===== src/rtl/mem_read_arbiter_pkg.sv =====
// Shared constants for the graph-memory read arbiter: default widths,
// client count, timeout limit, FSM encodings and the pointer-width helper.
package mem_read_arbiter_pkg;

    localparam int DEFAULT_NUM_MEM_CLIENTS = 3;
    localparam int DEFAULT_MADDR_WIDTH     = 16;
    localparam int DEFAULT_MDATA_WIDTH     = 16;
    localparam int DEFAULT_MEM_TIMEOUT     = 255;

    typedef enum logic [1:0] {
        MEMARB_IDLE    = 2'd0,
        MEMARB_ISSUE   = 2'd1,
        MEMARB_WAIT    = 2'd2,
        MEMARB_RESPOND = 2'd3
    } memarb_state_t;

    // Width of a client index; never narrower than one bit.
    function automatic int ptr_width(input int n);
        return (n > 1) ? $clog2(n) : 1;
    endfunction

endpackage


===== src/rtl/mem_read_arbiter_rr_priority_picker.sv =====
// Round-robin priority picker: returns the first requesting client at or
// after rr_ptr, wrapping past the last client back to client 0.
module rr_priority_picker
    import mem_read_arbiter_pkg::*;
#(
    parameter int NUM_CLIENTS = DEFAULT_NUM_MEM_CLIENTS,
    parameter int PTR_W       = ptr_width(NUM_CLIENTS)
) (
    input  logic [NUM_CLIENTS-1:0] req,
    input  logic [PTR_W-1:0]       rr_ptr,
    output logic [PTR_W-1:0]       grant,
    output logic                   any_req
);

    // Two descending scans: the wrapped-around side (below rr_ptr) first, then
    // the side at/after rr_ptr, so the lowest index at/after rr_ptr wins last.
    always_comb begin
        grant   = '0;
        any_req = 1'b0;
        for (int i = NUM_CLIENTS - 1; i >= 0; i--) begin
            if (req[i] && (i < int'(rr_ptr))) begin
                grant   = PTR_W'(i);
                any_req = 1'b1;
            end
        end
        for (int i = NUM_CLIENTS - 1; i >= 0; i--) begin
            if (req[i] && (i >= int'(rr_ptr))) begin
                grant   = PTR_W'(i);
                any_req = 1'b1;
            end
        end
    end

endmodule


===== src/rtl/mem_read_arbiter.sv =====
// Round-robin arbiter sharing the single graph-memory read port among
// NUM_CLIENTS requesters, one outstanding read at a time. Every output is a
// register; nothing is tri-stated.
// Optional feature: define MEM_ARB_TIMEOUT_EN to bound the WAIT state to
// TIMEOUT_CYCLES cycles; on expiry the client gets all-ones data and the
// sticky timeout_flag is raised.
module mem_read_arbiter
    import mem_read_arbiter_pkg::*;
#(
    parameter int NUM_CLIENTS    = DEFAULT_NUM_MEM_CLIENTS,
    parameter int MADDR_WIDTH    = DEFAULT_MADDR_WIDTH,
    parameter int MDATA_WIDTH    = DEFAULT_MDATA_WIDTH,
    parameter int TIMEOUT_CYCLES = DEFAULT_MEM_TIMEOUT
) (
    input  logic                               clock,
    input  logic                               reset,
    input  logic [NUM_CLIENTS-1:0]             client_read_enable,
    input  logic [NUM_CLIENTS*MADDR_WIDTH-1:0] client_addr,
    output logic [NUM_CLIENTS-1:0]             client_ready,
    output logic [MDATA_WIDTH-1:0]             client_data,
    output logic [MADDR_WIDTH-1:0]             mem_addr,
    output logic                               mem_read_enable,
    input  logic [MDATA_WIDTH-1:0]             mem_data,
    input  logic                               mem_read_ready,
    output logic                               timeout_flag
);

    localparam int PTR_W = ptr_width(NUM_CLIENTS);

    memarb_state_t          state;
    logic [PTR_W-1:0]       rr_ptr;
    logic [PTR_W-1:0]       grant_q;
    logic [PTR_W-1:0]       pick;
    logic                   any_req;
    logic [MADDR_WIDTH-1:0] addr_sel;
    logic [NUM_CLIENTS-1:0] grant_onehot;
    logic [PTR_W-1:0]       rr_next;

`ifdef MEM_ARB_TIMEOUT_EN
    localparam int TO_W = ($clog2(TIMEOUT_CYCLES + 1) > 8) ? $clog2(TIMEOUT_CYCLES + 1) : 8;
    logic [TO_W-1:0] wait_cnt;
    logic            timeout_q;
`endif

    rr_priority_picker #(
        .NUM_CLIENTS (NUM_CLIENTS),
        .PTR_W       (PTR_W)
    ) u_picker (
        .req     (client_read_enable),
        .rr_ptr  (rr_ptr),
        .grant   (pick),
        .any_req (any_req)
    );

    assign addr_sel     = client_addr[int'(pick)*MADDR_WIDTH +: MADDR_WIDTH];
    assign grant_onehot = NUM_CLIENTS'(1) << grant_q;
    // Explicit wrap so non-power-of-two client counts never reach an unused index.
    assign rr_next      = (int'(grant_q) == NUM_CLIENTS - 1) ? '0 : grant_q + PTR_W'(1);

    // Arbitration FSM; all port outputs are driven from these registers.
    always_ff @(posedge clock) begin
        if (reset) begin
            state           <= MEMARB_IDLE;
            rr_ptr          <= '0;
            grant_q         <= '0;
            client_ready    <= '0;
            client_data     <= '0;
            mem_addr        <= '0;
            mem_read_enable <= 1'b0;
`ifdef MEM_ARB_TIMEOUT_EN
            wait_cnt        <= '0;
            timeout_q       <= 1'b0;
`endif
        end else begin
            // Strobes are single-cycle unless re-armed below.
            client_ready    <= '0;
            mem_read_enable <= 1'b0;
            case (state)
                MEMARB_IDLE: begin
                    if (any_req) begin
                        grant_q         <= pick;
                        mem_addr        <= addr_sel;
                        mem_read_enable <= 1'b1;
                        state           <= MEMARB_ISSUE;
                    end
                end
                MEMARB_ISSUE: begin
`ifdef MEM_ARB_TIMEOUT_EN
                    wait_cnt <= '0;
`endif
                    state <= MEMARB_WAIT;
                end
                MEMARB_WAIT: begin
                    if (mem_read_ready) begin
                        client_data  <= mem_data;
                        client_ready <= grant_onehot;
                        state        <= MEMARB_RESPOND;
                    end
`ifdef MEM_ARB_TIMEOUT_EN
                    else if (wait_cnt == TO_W'(TIMEOUT_CYCLES - 1)) begin
                        client_data  <= '1;
                        client_ready <= grant_onehot;
                        timeout_q    <= 1'b1;
                        state        <= MEMARB_RESPOND;
                    end else begin
                        wait_cnt <= wait_cnt + TO_W'(1);
                    end
`endif
                end
                MEMARB_RESPOND: begin
                    rr_ptr <= rr_next;
                    state  <= MEMARB_IDLE;
                end
                default: state <= MEMARB_IDLE;
            endcase
        end
    end

`ifdef MEM_ARB_TIMEOUT_EN
    assign timeout_flag = timeout_q;
`else
    assign timeout_flag = 1'b0;
`endif

endmodule


===== config.mk =====
export PLATFORM = ihp-sg13g2
export DESIGN_NAME = mem_read_arbiter
export DESIGN_NICKNAME = d
export VERILOG_FILES = /design/src/rtl/mem_read_arbiter_pkg.sv /design/src/rtl/mem_read_arbiter_rr_priority_picker.sv /design/src/rtl/mem_read_arbiter.sv
export SDC_FILE = /design/constraint.sdc
export NUM_CORES = 1
export LEC_CHECK = 0
export ABC_AREA = 1
export BUFFER_PORTS_ARGS = -buffer_cell sg13g2_buf_2
export CAP_MARGIN = 20
export CORE_AREA = 20 20 112 115
export CTS_CLUSTER_SIZE = 7
export DETAILED_ROUTE_END_ITERATION = 16
export DIE_AREA = 0 0 132 135
export PLACE_DENSITY_LB_ADDON = 0.05
export SLEW_MARGIN = 0
export SYNTH_ARGS = -nofsm -noshare
export SYNTH_HDL_FRONTEND = slang
export SYNTH_SLANG_ARGS = --single-unit

===== constraint.sdc =====
create_clock -name clock -period 1.1 [get_ports clock]
set_input_delay 0.11 -clock clock [delete_from_list [all_inputs] [get_ports clock]]
set_output_delay 0.11 -clock clock [all_outputs]
set_load 0.01 [all_outputs]

==> results.sh, run 1 <==
export IMPL_status="completed"
export IMPL_dpl_worst_slack_ps=47.6
export IMPL_tightestPinTransition_ps=190
export IMPL_ant_nets=0
export IMPL_dp_hpwl_um=7720
export IMPL_grt_ovfl_total=0
export IMPL_clkPwrFrac_pct=18.8
export IMPL_hold_path_class="in -> reg"
export IMPL_initial_core_util_pct=47.8
export IMPL_dr_pass1_iters=4
export IMPL_ys_seq_elements=42
export IMPL_slew_headroom_pct=92.4
export IMPL_slowest_delay_ps=210
export IMPL_io_pins=107
export IMPL_critPathMaxFanout=6
export IMPL_yosys_cell_types_count=24
export IMPL_grt_first_pass_wirelength_um=14000
export IMPL_r2r_setup_slack_ps=70
export IMPL_drive_above_1_share_pct=32.4
export IMPL_tap_cells=0
export IMPL_seq_power_share_pct=64.7
export IMPL_synth_cells=256
export IMPL_grt_start_max_net_pins=9
export IMPL_p_leak_uw=0.201
export IMPL_final_common_cell="buf_2"
export IMPL_clk_path_buf_depth=2
export IMPL_via_count=2128
export IMPL_yosys_area_top_type_share_pct=51.8
export IMPL_die_area_um2=17800
export IMPL_wl_um=9330
export IMPL_setup_viol=0
export IMPL_cts_tree="built"
export IMPL_final_cell_mix="116 x buf_2, 42 x dfrbpq_1, 42 x tiehi"
export IMPL_die_h_um=135
export IMPL_grt_pass1_vias=2257
export IMPL_ir_drop_uv=3750
export IMPL_drv_fanout=0
export IMPL_fmax_ghz=0.974
export IMPL_antenna_found_initial=0
export IMPL_die_x_um=132
export IMPL_place_congestion=0.572
export IMPL_timing_final_max_slew_violations=0
export IMPL_postCtsHoldBufs=0
export IMPL_synthToLayoutAreaGrowth_pct=38.4
export IMPL_ys_top_cells_by_area="dfrbpq_1 52%, a21oi_1 8.2%, o21ai_1 7.5%, nand2b_1 6.8%, nand3b_1 4.8%"
export IMPL_numCtsBuffers=9
export IMPL_clk_latency_ps=230
export IMPL_clockRootBuffer="buf_4"
export IMPL_clk_pin_slew_worst_paths_ps=40
export IMPL_r2r_worst_path_cells=10
export IMPL_worst_ep_required_time_ps=1210
export IMPL_end_kind="register"
export IMPL_timing_final_crit_share_pct=93.3
export IMPL_final_nets=498
export IMPL_ys_warnings_count=1
export IMPL_hold_violations=0
export IMPL_cp_cell_sequence="inv_4 > nand2_1 > nand2_1 > nand2_2 > nand2_2 > inv_4 > buf_2 > nand2b_1 > nand3_1 > a21oi_1"
export IMPL_reg2reg_from="rr_ptr[0]$_SDFFE_PP0P_"
export IMPL_grt_usage_pct=7.36
export IMPL_worstSetupStartpointType="register"
export IMPL_worstPathArrival_ps=1140
export IMPL_cts_sinks=42
export IMPL_power_density_nw_per_um2=652
export IMPL_insertedDiodeCount=0
export IMPL_drt_iter0_markers=73
export IMPL_crit_slowest_cell="dfrbpq_1"
export IMPL_setup_ws_ps=73.7
export IMPL_coreArea_um2=8320
export IMPL_internal_power_uw=2860
export IMPL_drc=0
export IMPL_post_drt_wl_per_cell_um=21.6
export IMPL_crit_type="reg -> reg"
export IMPL_via_per_inst=4.93
export IMPL_pwr_share_comb_pct=16.5
export IMPL_fin_skew_ps=3.45
export IMPL_ys_seq_area_share_pct=51.8
export IMPL_fin_crit_ps=1030
export IMPL_r2r_end="mem_addr[0]$_SDFFE_PP0P_"
export IMPL_whs_path_depth=2
export IMPL_drv_cap=0
export IMPL_netSwitchingFraction_pct=20.1
export IMPL_holdPathEnd="state[0]$_SDFFE_PP0P_"
export IMPL_fp_row_count=24
export IMPL_synth_area_leader_cell="dfrbpq_1"
export IMPL_fin_hold_ws_ps=33.5
export IMPL_hp_start="reset"
export IMPL_io_buffer_count=105
export IMPL_p_sw_uw=720
export IMPL_avgSynthCellArea_um2=15.5
export IMPL_htreeDepth=3
export IMPL_syn_area_um2=3970
[worst max path at each step]
stage | start | endpoint
3_5_place_dp | rr_ptr[0]$_SDFFE_PP0P_ | mem_addr[7]$_SDFFE_PP0P_
6_report | rr_ptr[0]$_SDFFE_PP0P_ | mem_addr[0]$_SDFFE_PP0P_
2_1_floorplan | rr_ptr[0]$_SDFFE_PP0P_ | mem_addr[12]$_SDFFE_PP0P_
4_1_cts | rr_ptr[0]$_SDFFE_PP0P_ | mem_addr[7]$_SDFFE_PP0P_
3_3_place_gp | rr_ptr[0]$_SDFFE_PP0P_ | mem_addr[7]$_SDFFE_PP0P_
5_1_grt | rr_ptr[0]$_SDFFE_PP0P_ | mem_addr[6]$_SDFFE_PP0P_
[per-layer routing]
layer | GRT usage [%] | routed length, um
Metal2 | 18.1 | 4900
Metal3 | 12.1 | 4340
Metal4 | 0 | 88
Metal5 | 0 | 0
[power groups by stage]
stage / Combinational, uW / Sequential (uW) / Clock, uW
2_1_floorplan: 284 / 2360 / 0
3_3_place_gp: 582 / 2340 / 0
3_5_place_dp: 590 / 2350 / 0
4_1_cts: 592 / 2320 / 696
5_1_grt: 659 / 2330 / 746
6_report: 592 / 2320 / 673
[state kept, by name, summed over array words and instances, names as in the netlist]
| signal | count |
|---|---|
| mem_read_enable | 1 |
| state | 2 |
| client_ready | 3 |
| rr_ptr | 2 |
| grant_q | 2 |
| client_data | 16 |
| mem_addr | 16 |
[layout make-up]
type	count	area, um2
sequential	42	2060
tie	43	312
clock inverter	6	32.7
clock buffer	9	131
multi-input combinational	166	1550
fill	466	2820
timing repair buffer	135	1220
inverter	31	189
[cells in the mapped netlist (all sizes together)]
cell and instances:
nand3 20, nor2 4, o21ai 33, dfrbpq 42, nand2b 30, nor2b 1, a21oi 37, nand4 1
nand3b 15, inv 31, buf 15, nand2 20, tielo 1, tiehi 1, nor3 5
[through the flow]
| step | cells | power [uW] | util, % | area (um2) | TNS, ps |
|---|---|---|---|---|---|
| finish | 432 | 3580 | 66.1 | 5500 | 0 |
| detailed placement | 413 | 2940 | 63.7 | 5300 | 0 |
| global route | 432 | 3740 | 66.1 | 5500 | -11.2 |
| global placement | 413 | 2930 | 63.7 | 5300 | 0 |
| CTS | 428 | 3610 | 65.7 | 5460 | 0 |
| floorplan | 297 | 2650 | - | 4270 | 0 |
[worst max-delay path, delay by kind of cell (launching register included)]
| kind | cells | cell delay (ps) |
|---|---|---|
| AND/OR/NAND/NOR | 6 | 400 |
| buffers and inverters | 3 | 220 |
| flip-flops | 1 | 210 |
| AO/OA/AOI/OAI | 1 | 60 |
[kinds of logic after synthesis]
group,synth area share (%)
AND/OR/NAND/NOR,23.0
AO/OA/AOI/OAI,16.1
buffers and inverters,8.77
flip-flops,51.8
other,0.365
[timing repair]
action	in CTS	in global routing
setup buffers	0	4
setup endpoints to repair	0	10
hold endpoints to repair	0	0
gates resized for setup	0	3
No activity file was read; power rests on OpenSTA's default activity.
==> run 2, diff against run 1 <==
CORE_AREA = 25 25 117 120   (was 20 20 112 115)
DIE_AREA = 0 0 142 145   (was 0 0 132 135)
SETUP_SLACK_MARGIN = 0.02   (was unset)
==> run 2 against run 1 <==
Non-clock buffer count is 4 lower. Critical path type unchanged. Core utilization is 0.16 points lower. Routed wire length is 5.4% higher. Sequential power hardly changed. Largest cell class unchanged. Largest power group unchanged.
==> results.sh, run 2 (synthesis gave the netlist of run 1 again) <==
export IMPL_status="completed"
export IMPL_cts_setup_buffers=0
export IMPL_die_h_um=145
export IMPL_power_density_nw_per_um2=655
export IMPL_final_nets=494
export IMPL_tap_cells=0
export IMPL_numCtsBuffers=9
export IMPL_critPathLaunch="rr_ptr[0]$_SDFFE_PP0P_"
export IMPL_cts_sinks=42
export IMPL_r2r_setup_slack_ps=100
export IMPL_grt_first_pass_wirelength_um=14700
export IMPL_tns_ps=0
export IMPL_slew_headroom_pct=93.8
export IMPL_crit_end="mem_addr[8]$_SDFFE_PP0P_"
export IMPL_dr_pass1_iters=4
export IMPL_ctsResizeCount=0
export IMPL_fin_skew_ps=4.84
export IMPL_p_leak_uw=0.203
export IMPL_top_regs="client_data: 16 flops, mem_addr: 16 flops, client_ready: 3 flops"
export IMPL_post_drt_wl_per_cell_um=23.0
export IMPL_drv_cap=0
export IMPL_grt_start_max_net_pins=9
export IMPL_fp_row_count=24
export IMPL_dp_hpwl_um=8340
export IMPL_die_x_um=142
export IMPL_initial_core_util_pct=48.0
export IMPL_io_pins=107
export IMPL_timing_final_crit_share_pct=91.2
export IMPL_worst_ep_required_time_ps=1200
export IMPL_ir_drop_uv=7180
export IMPL_postCtsHoldBufs=0
export IMPL_regArea_um2=2060
export IMPL_hold_violations=0
export IMPL_final_cell_mix="113 x buf_2, 42 x tiehi, 41 x dfrbpq_1"
export IMPL_drive_above_1_share_pct=32.2
export IMPL_timing_final_max_slew_violations=0
export IMPL_worstSetupStartpointType="register"
export IMPL_r2r_end="mem_addr[8]$_SDFFE_PP0P_"
export IMPL_rsz0062_at_grt="no"
export IMPL_setup_viol=0
export IMPL_io_buffer_count=105
export IMPL_p_total_uw=3570
export IMPL_multi_input_area_um2=1550
export IMPL_clk_pin_slew_worst_paths_ps=50
export IMPL_hp_start="reset"
export IMPL_grt_usage_pct=6.60
export IMPL_wl_um=9830
export IMPL_fin_crit_ps=1000
export IMPL_drv_fanout=0
export IMPL_cts_tree="built"
export IMPL_r2r_worst_path_cells=9
export IMPL_coreArea_um2=8270
export IMPL_insertedDiodeCount=0
export IMPL_hold_path_class="in -> reg"
export IMPL_die_area_um2=20600
export IMPL_antenna_found_initial=0
export IMPL_clk_latency_ps=220
export IMPL_synthToLayoutAreaGrowth_pct=37.3
export IMPL_via_per_inst=4.85
export IMPL_reg2reg_from="rr_ptr[0]$_SDFFE_PP0P_"
export IMPL_worstPathArrival_ps=1110
export IMPL_fmax_ghz=0.997
export IMPL_tightestPinTransition_ps=156
export IMPL_clockRootBuffer="buf_4"
export IMPL_ant_nets=0
export IMPL_final_common_cell="buf_2"
export IMPL_end_kind="register"
export IMPL_drt_iter0_markers=153
export IMPL_htreeDepth=3
export IMPL_via_count=2076
export IMPL_fillers=456
export IMPL_grt_ovfl_total=0
export IMPL_crit_type="reg -> reg"
export IMPL_place_congestion=0.558
export IMPL_drc=0
export IMPL_grt_pass1_vias=2194
export IMPL_clk_path_buf_depth=2
export IMPL_critPathMaxFanout=7
==> run 2: changes by cell type in the layout (fill, tap and decap cells not counted) <==
cell,before,now
buf_1,17,16
dfrbpq_1,42,41
dfrbpq_2,0,1
buf_4,9,10
buf_2,116,113
buf_8,2,1
==> run 2: worst min path at each step <==
stage | end | slack, ps | depth (start not counted)
floorplan | mem_addr[12]$_SDFFE_PP0P_ | 160 | 1
global placement | client_data[15]$_SDFFE_PP0P_ | 270 | 2
detailed placement | client_data[10]$_SDFFE_PP0P_ | 280 | 2
CTS | mem_addr[13]$_SDFFE_PP0P_ | 40 | 2
global route | mem_addr[12]$_SDFFE_PP0P_ | 30 | 2
finish | mem_addr[13]$_SDFFE_PP0P_ | 40 | 2
==> run 2: layout make-up <==
class	instances	share of cell area, %
sequential	42	37.7
multi-input combinational	166	28.5
timing repair buffer	131	21.6
tie	43	5.72
inverter	31	3.46
clock buffer	9	2.39
clock inverter	6	0.599
==> run 2: worst max-delay path: stages, from the launching register on <==
cell and delay [ps]:
dfrbpq_1 210, inv_4 40, nand2_1 40, nand2_2 50, nand2_2 30, nand2_2 110, buf_1 150, nand3b_1 60
nand3_1 90, a21oi_1 80
==> run 2: power by group <==
part | switching (uW) | total, uW | internal, uW
clock | 356 | 673 | 317
combinational | 306 | 579 | 273
sequential | 55.5 | 2320 | 2260
total | 717 | 3570 | 2850
==> run 2: per-layer routing <==
layer / routed length, um / track usage, % / vias to the layer above
Metal1: - / - / 1173
Metal2: 5300 / 16.5 / 891
Metal3: 4480 / 10.5 / 12
Metal4: 48 / 0 / 0
Metal5: 0 / 0 / -
==> run 2: per-stage QoR <==
stage | std cells | setup WS, ps | utilization [%] | hold WS [ps] | instance area, um2
final | 428 | 96.6 | 65.9 | 44.4 | 5460
after global routing | 428 | 23.1 | 65.9 | 34.4 | 5460
after CTS | 428 | 83.6 | 65.9 | 40.5 | 5450
after detailed placement | 413 | 96.1 | 63.9 | 278 | 5290
after global placement | 413 | 105 | 63.9 | 273 | 5290
after floorplan | 297 | 217 | - | 163 | 4270
==> run 3, diff against run 2 <==
==> constraint.sdc (replaced) <==
create_clock -name clock -period 1.1 [get_ports clock]
set_input_delay 0.055 -clock clock [delete_from_list [all_inputs] [get_ports clock]]
set_output_delay 0.055 -clock clock [all_outputs]
set_load 0.01 [all_outputs]
==> run 3 against run 2 <==
Power is 0.18% higher. Sequential power is essentially flat. Cell count increased by 1.4%. Clock power is essentially flat. Sequential cell count unchanged. Largest cell class unchanged.
==> results.sh, run 3 (synthesis gave the netlist of run 1 again) <==
export IMPL_p_leak_uw=0.202
export IMPL_grt_pass1_vias=2257
export IMPL_numCtsBuffers=9
export IMPL_rsz0062_at_grt="yes"
export IMPL_die_x_um=142
export IMPL_tns_ps=0
export IMPL_via_per_inst=4.86
export IMPL_regArea_um2=2060
export IMPL_place_congestion=0.553
export IMPL_hold_violations=0
export IMPL_coreArea_um2=8270
export IMPL_final_common_cell="buf_2"
export IMPL_dp_hpwl_um=8320
export IMPL_timing_final_max_slew_violations=0
export IMPL_top_regs="client_data: 16 flops, mem_addr: 16 flops, client_ready: 3 flops"
export IMPL_status="completed"
export IMPL_crit_type="reg -> reg"
export IMPL_utilization_pct=66.7
export IMPL_tightestPinTransition_ps=190
export IMPL_drv_cap=0
export IMPL_fin_crit_ps=989
export IMPL_clk_latency_ps=230
export IMPL_tap_cells=0
export IMPL_grt_start_max_net_pins=9
export IMPL_grt_usage_pct=6.68
export IMPL_grt_first_pass_wirelength_um=14700
export IMPL_worst_ep_required_time_ps=1210
export IMPL_post_drt_wl_per_cell_um=22.7
export IMPL_io_buffer_count=105
export IMPL_dr_pass1_iters=4
export IMPL_metal3_length_um=4520
export IMPL_setup_viol=0
export IMPL_final_cell_mix="109 x buf_2, 42 x dfrbpq_1, 42 x tiehi"
export IMPL_io_pins=107
export IMPL_timing_final_crit_share_pct=89.9
export IMPL_clk_path_buf_depth=2
export IMPL_slew_headroom_pct=92.4
export IMPL_clk_pin_slew_worst_paths_ps=50
export IMPL_power_density_nw_per_um2=648
export IMPL_initial_core_util_pct=48.0
export IMPL_drt_iter0_markers=123
export IMPL_cts_sinks=42
export IMPL_critPathMaxFanout=8
export IMPL_fp_row_count=24
export IMPL_ant_nets=0
export IMPL_clockRootBuffer="buf_4"
export IMPL_end_kind="register"
export IMPL_hold_path_class="in -> reg"
export IMPL_ir_drop_uv=11800
export IMPL_fin_skew_ps=3.98
export IMPL_drv_fanout=0
export IMPL_final_nets=500
export IMPL_insertedDiodeCount=0
export IMPL_die_h_um=145
export IMPL_multi_input_area_um2=1550
export IMPL_metal4_length_um=160
export IMPL_worstSetupStartpointType="register"
export IMPL_fmax_ghz=1.01
export IMPL_htreeDepth=3
export IMPL_wl_um=9870
export IMPL_grt_ovfl_total=0
export IMPL_via_count=2108
export IMPL_drive_above_1_share_pct=31.3
export IMPL_drc=0
export IMPL_fillers=439
export IMPL_cts_tree="built"
export IMPL_r2r_setup_slack_ps=110
export IMPL_die_area_um2=20600
export IMPL_worstPathArrival_ps=1100
export IMPL_highest_layer="Metal4"
export IMPL_antenna_found_initial=0
export IMPL_wl_metal2_um=5190
export IMPL_synthToLayoutAreaGrowth_pct=38.9
-- run 3: cell types whose count changed in the layout (fill, tap and decap cells not counted) --
cell           before  now
buf_4              10   13
buf_1              16   22
dlygate4sd3_1       0    1
buf_2             113  109
dfrbpq_1           41   42
dfrbpq_2            1    0
-- run 3: cell type report --
type	instances	area share (%)
tie cells	43	5.65
inverters	31	3.42
clock inverters	6	0.592
clock buffers	9	2.37
flip-flops and latches	42	37.3
repair buffers	137	22.6
multi-input cells	166	28.1
-- run 3: path summary, 6_finish.rpt --
path | startpoint | endpoint | cells after the start
min reg2reg | client_data[14]$_SDFFE_PP0P_ | client_data[14]$_SDFFE_PP0P_ | 2
min | mem_data[10] | client_data[10]$_SDFFE_PP0P_ | 3
max | rr_ptr[0]$_SDFFE_PP0P_ | mem_addr[5]$_SDFFE_PP0P_ | 10
max reg2reg | rr_ptr[0]$_SDFFE_PP0P_ | mem_addr[5]$_SDFFE_PP0P_ | 10
-- run 3: through the flow --
step	instances	hold WS (ps)	instance area [um2]	total power, uW	setup WS [ps]
4_1_cts	431	17.8	5490	3600	73.6
5_1_grt	434	1.88	5520	3760	16.4
2_1_floorplan	297	108	4270	2650	217
6_report	434	28.5	5520	3580	111
3_5_place_dp	415	218	5310	2930	91.0
3_3_place_gp	415	219	5310	2920	111
-- run 3: worst max-delay path, stage by stage (launching register included) --
cell	delay, ps
dfrbpq_1	210
inv_4	40
nand2_1	40
nand2_2	60
nand2_2	40
nand2_2	100
inv_4	70
buf_1	120
nand2b_1	70
nand3_1	50
a21oi_1	60
-- run 3: power breakdown --
group          internal [uW]  switching (uW)  total [uW]
registers               2260            54.9        2320
logic                    281             308         589
clock network            317             353         670
-- run 3: what timing repair did --
item                                    CTS  global route
endpoints found under the setup margin    0             9
hold buffers                              1             0
setup buffers                             0             3
endpoints found under the hold margin     5             0
resized for setup                         0             3
-- run 3: metal layers --
layer   global-route usage (%)  up-vias
Metal5                       0        -
Metal4                       0        0
Metal3                    10.8       27
Metal2                    16.5      893
Metal1                       -     1188
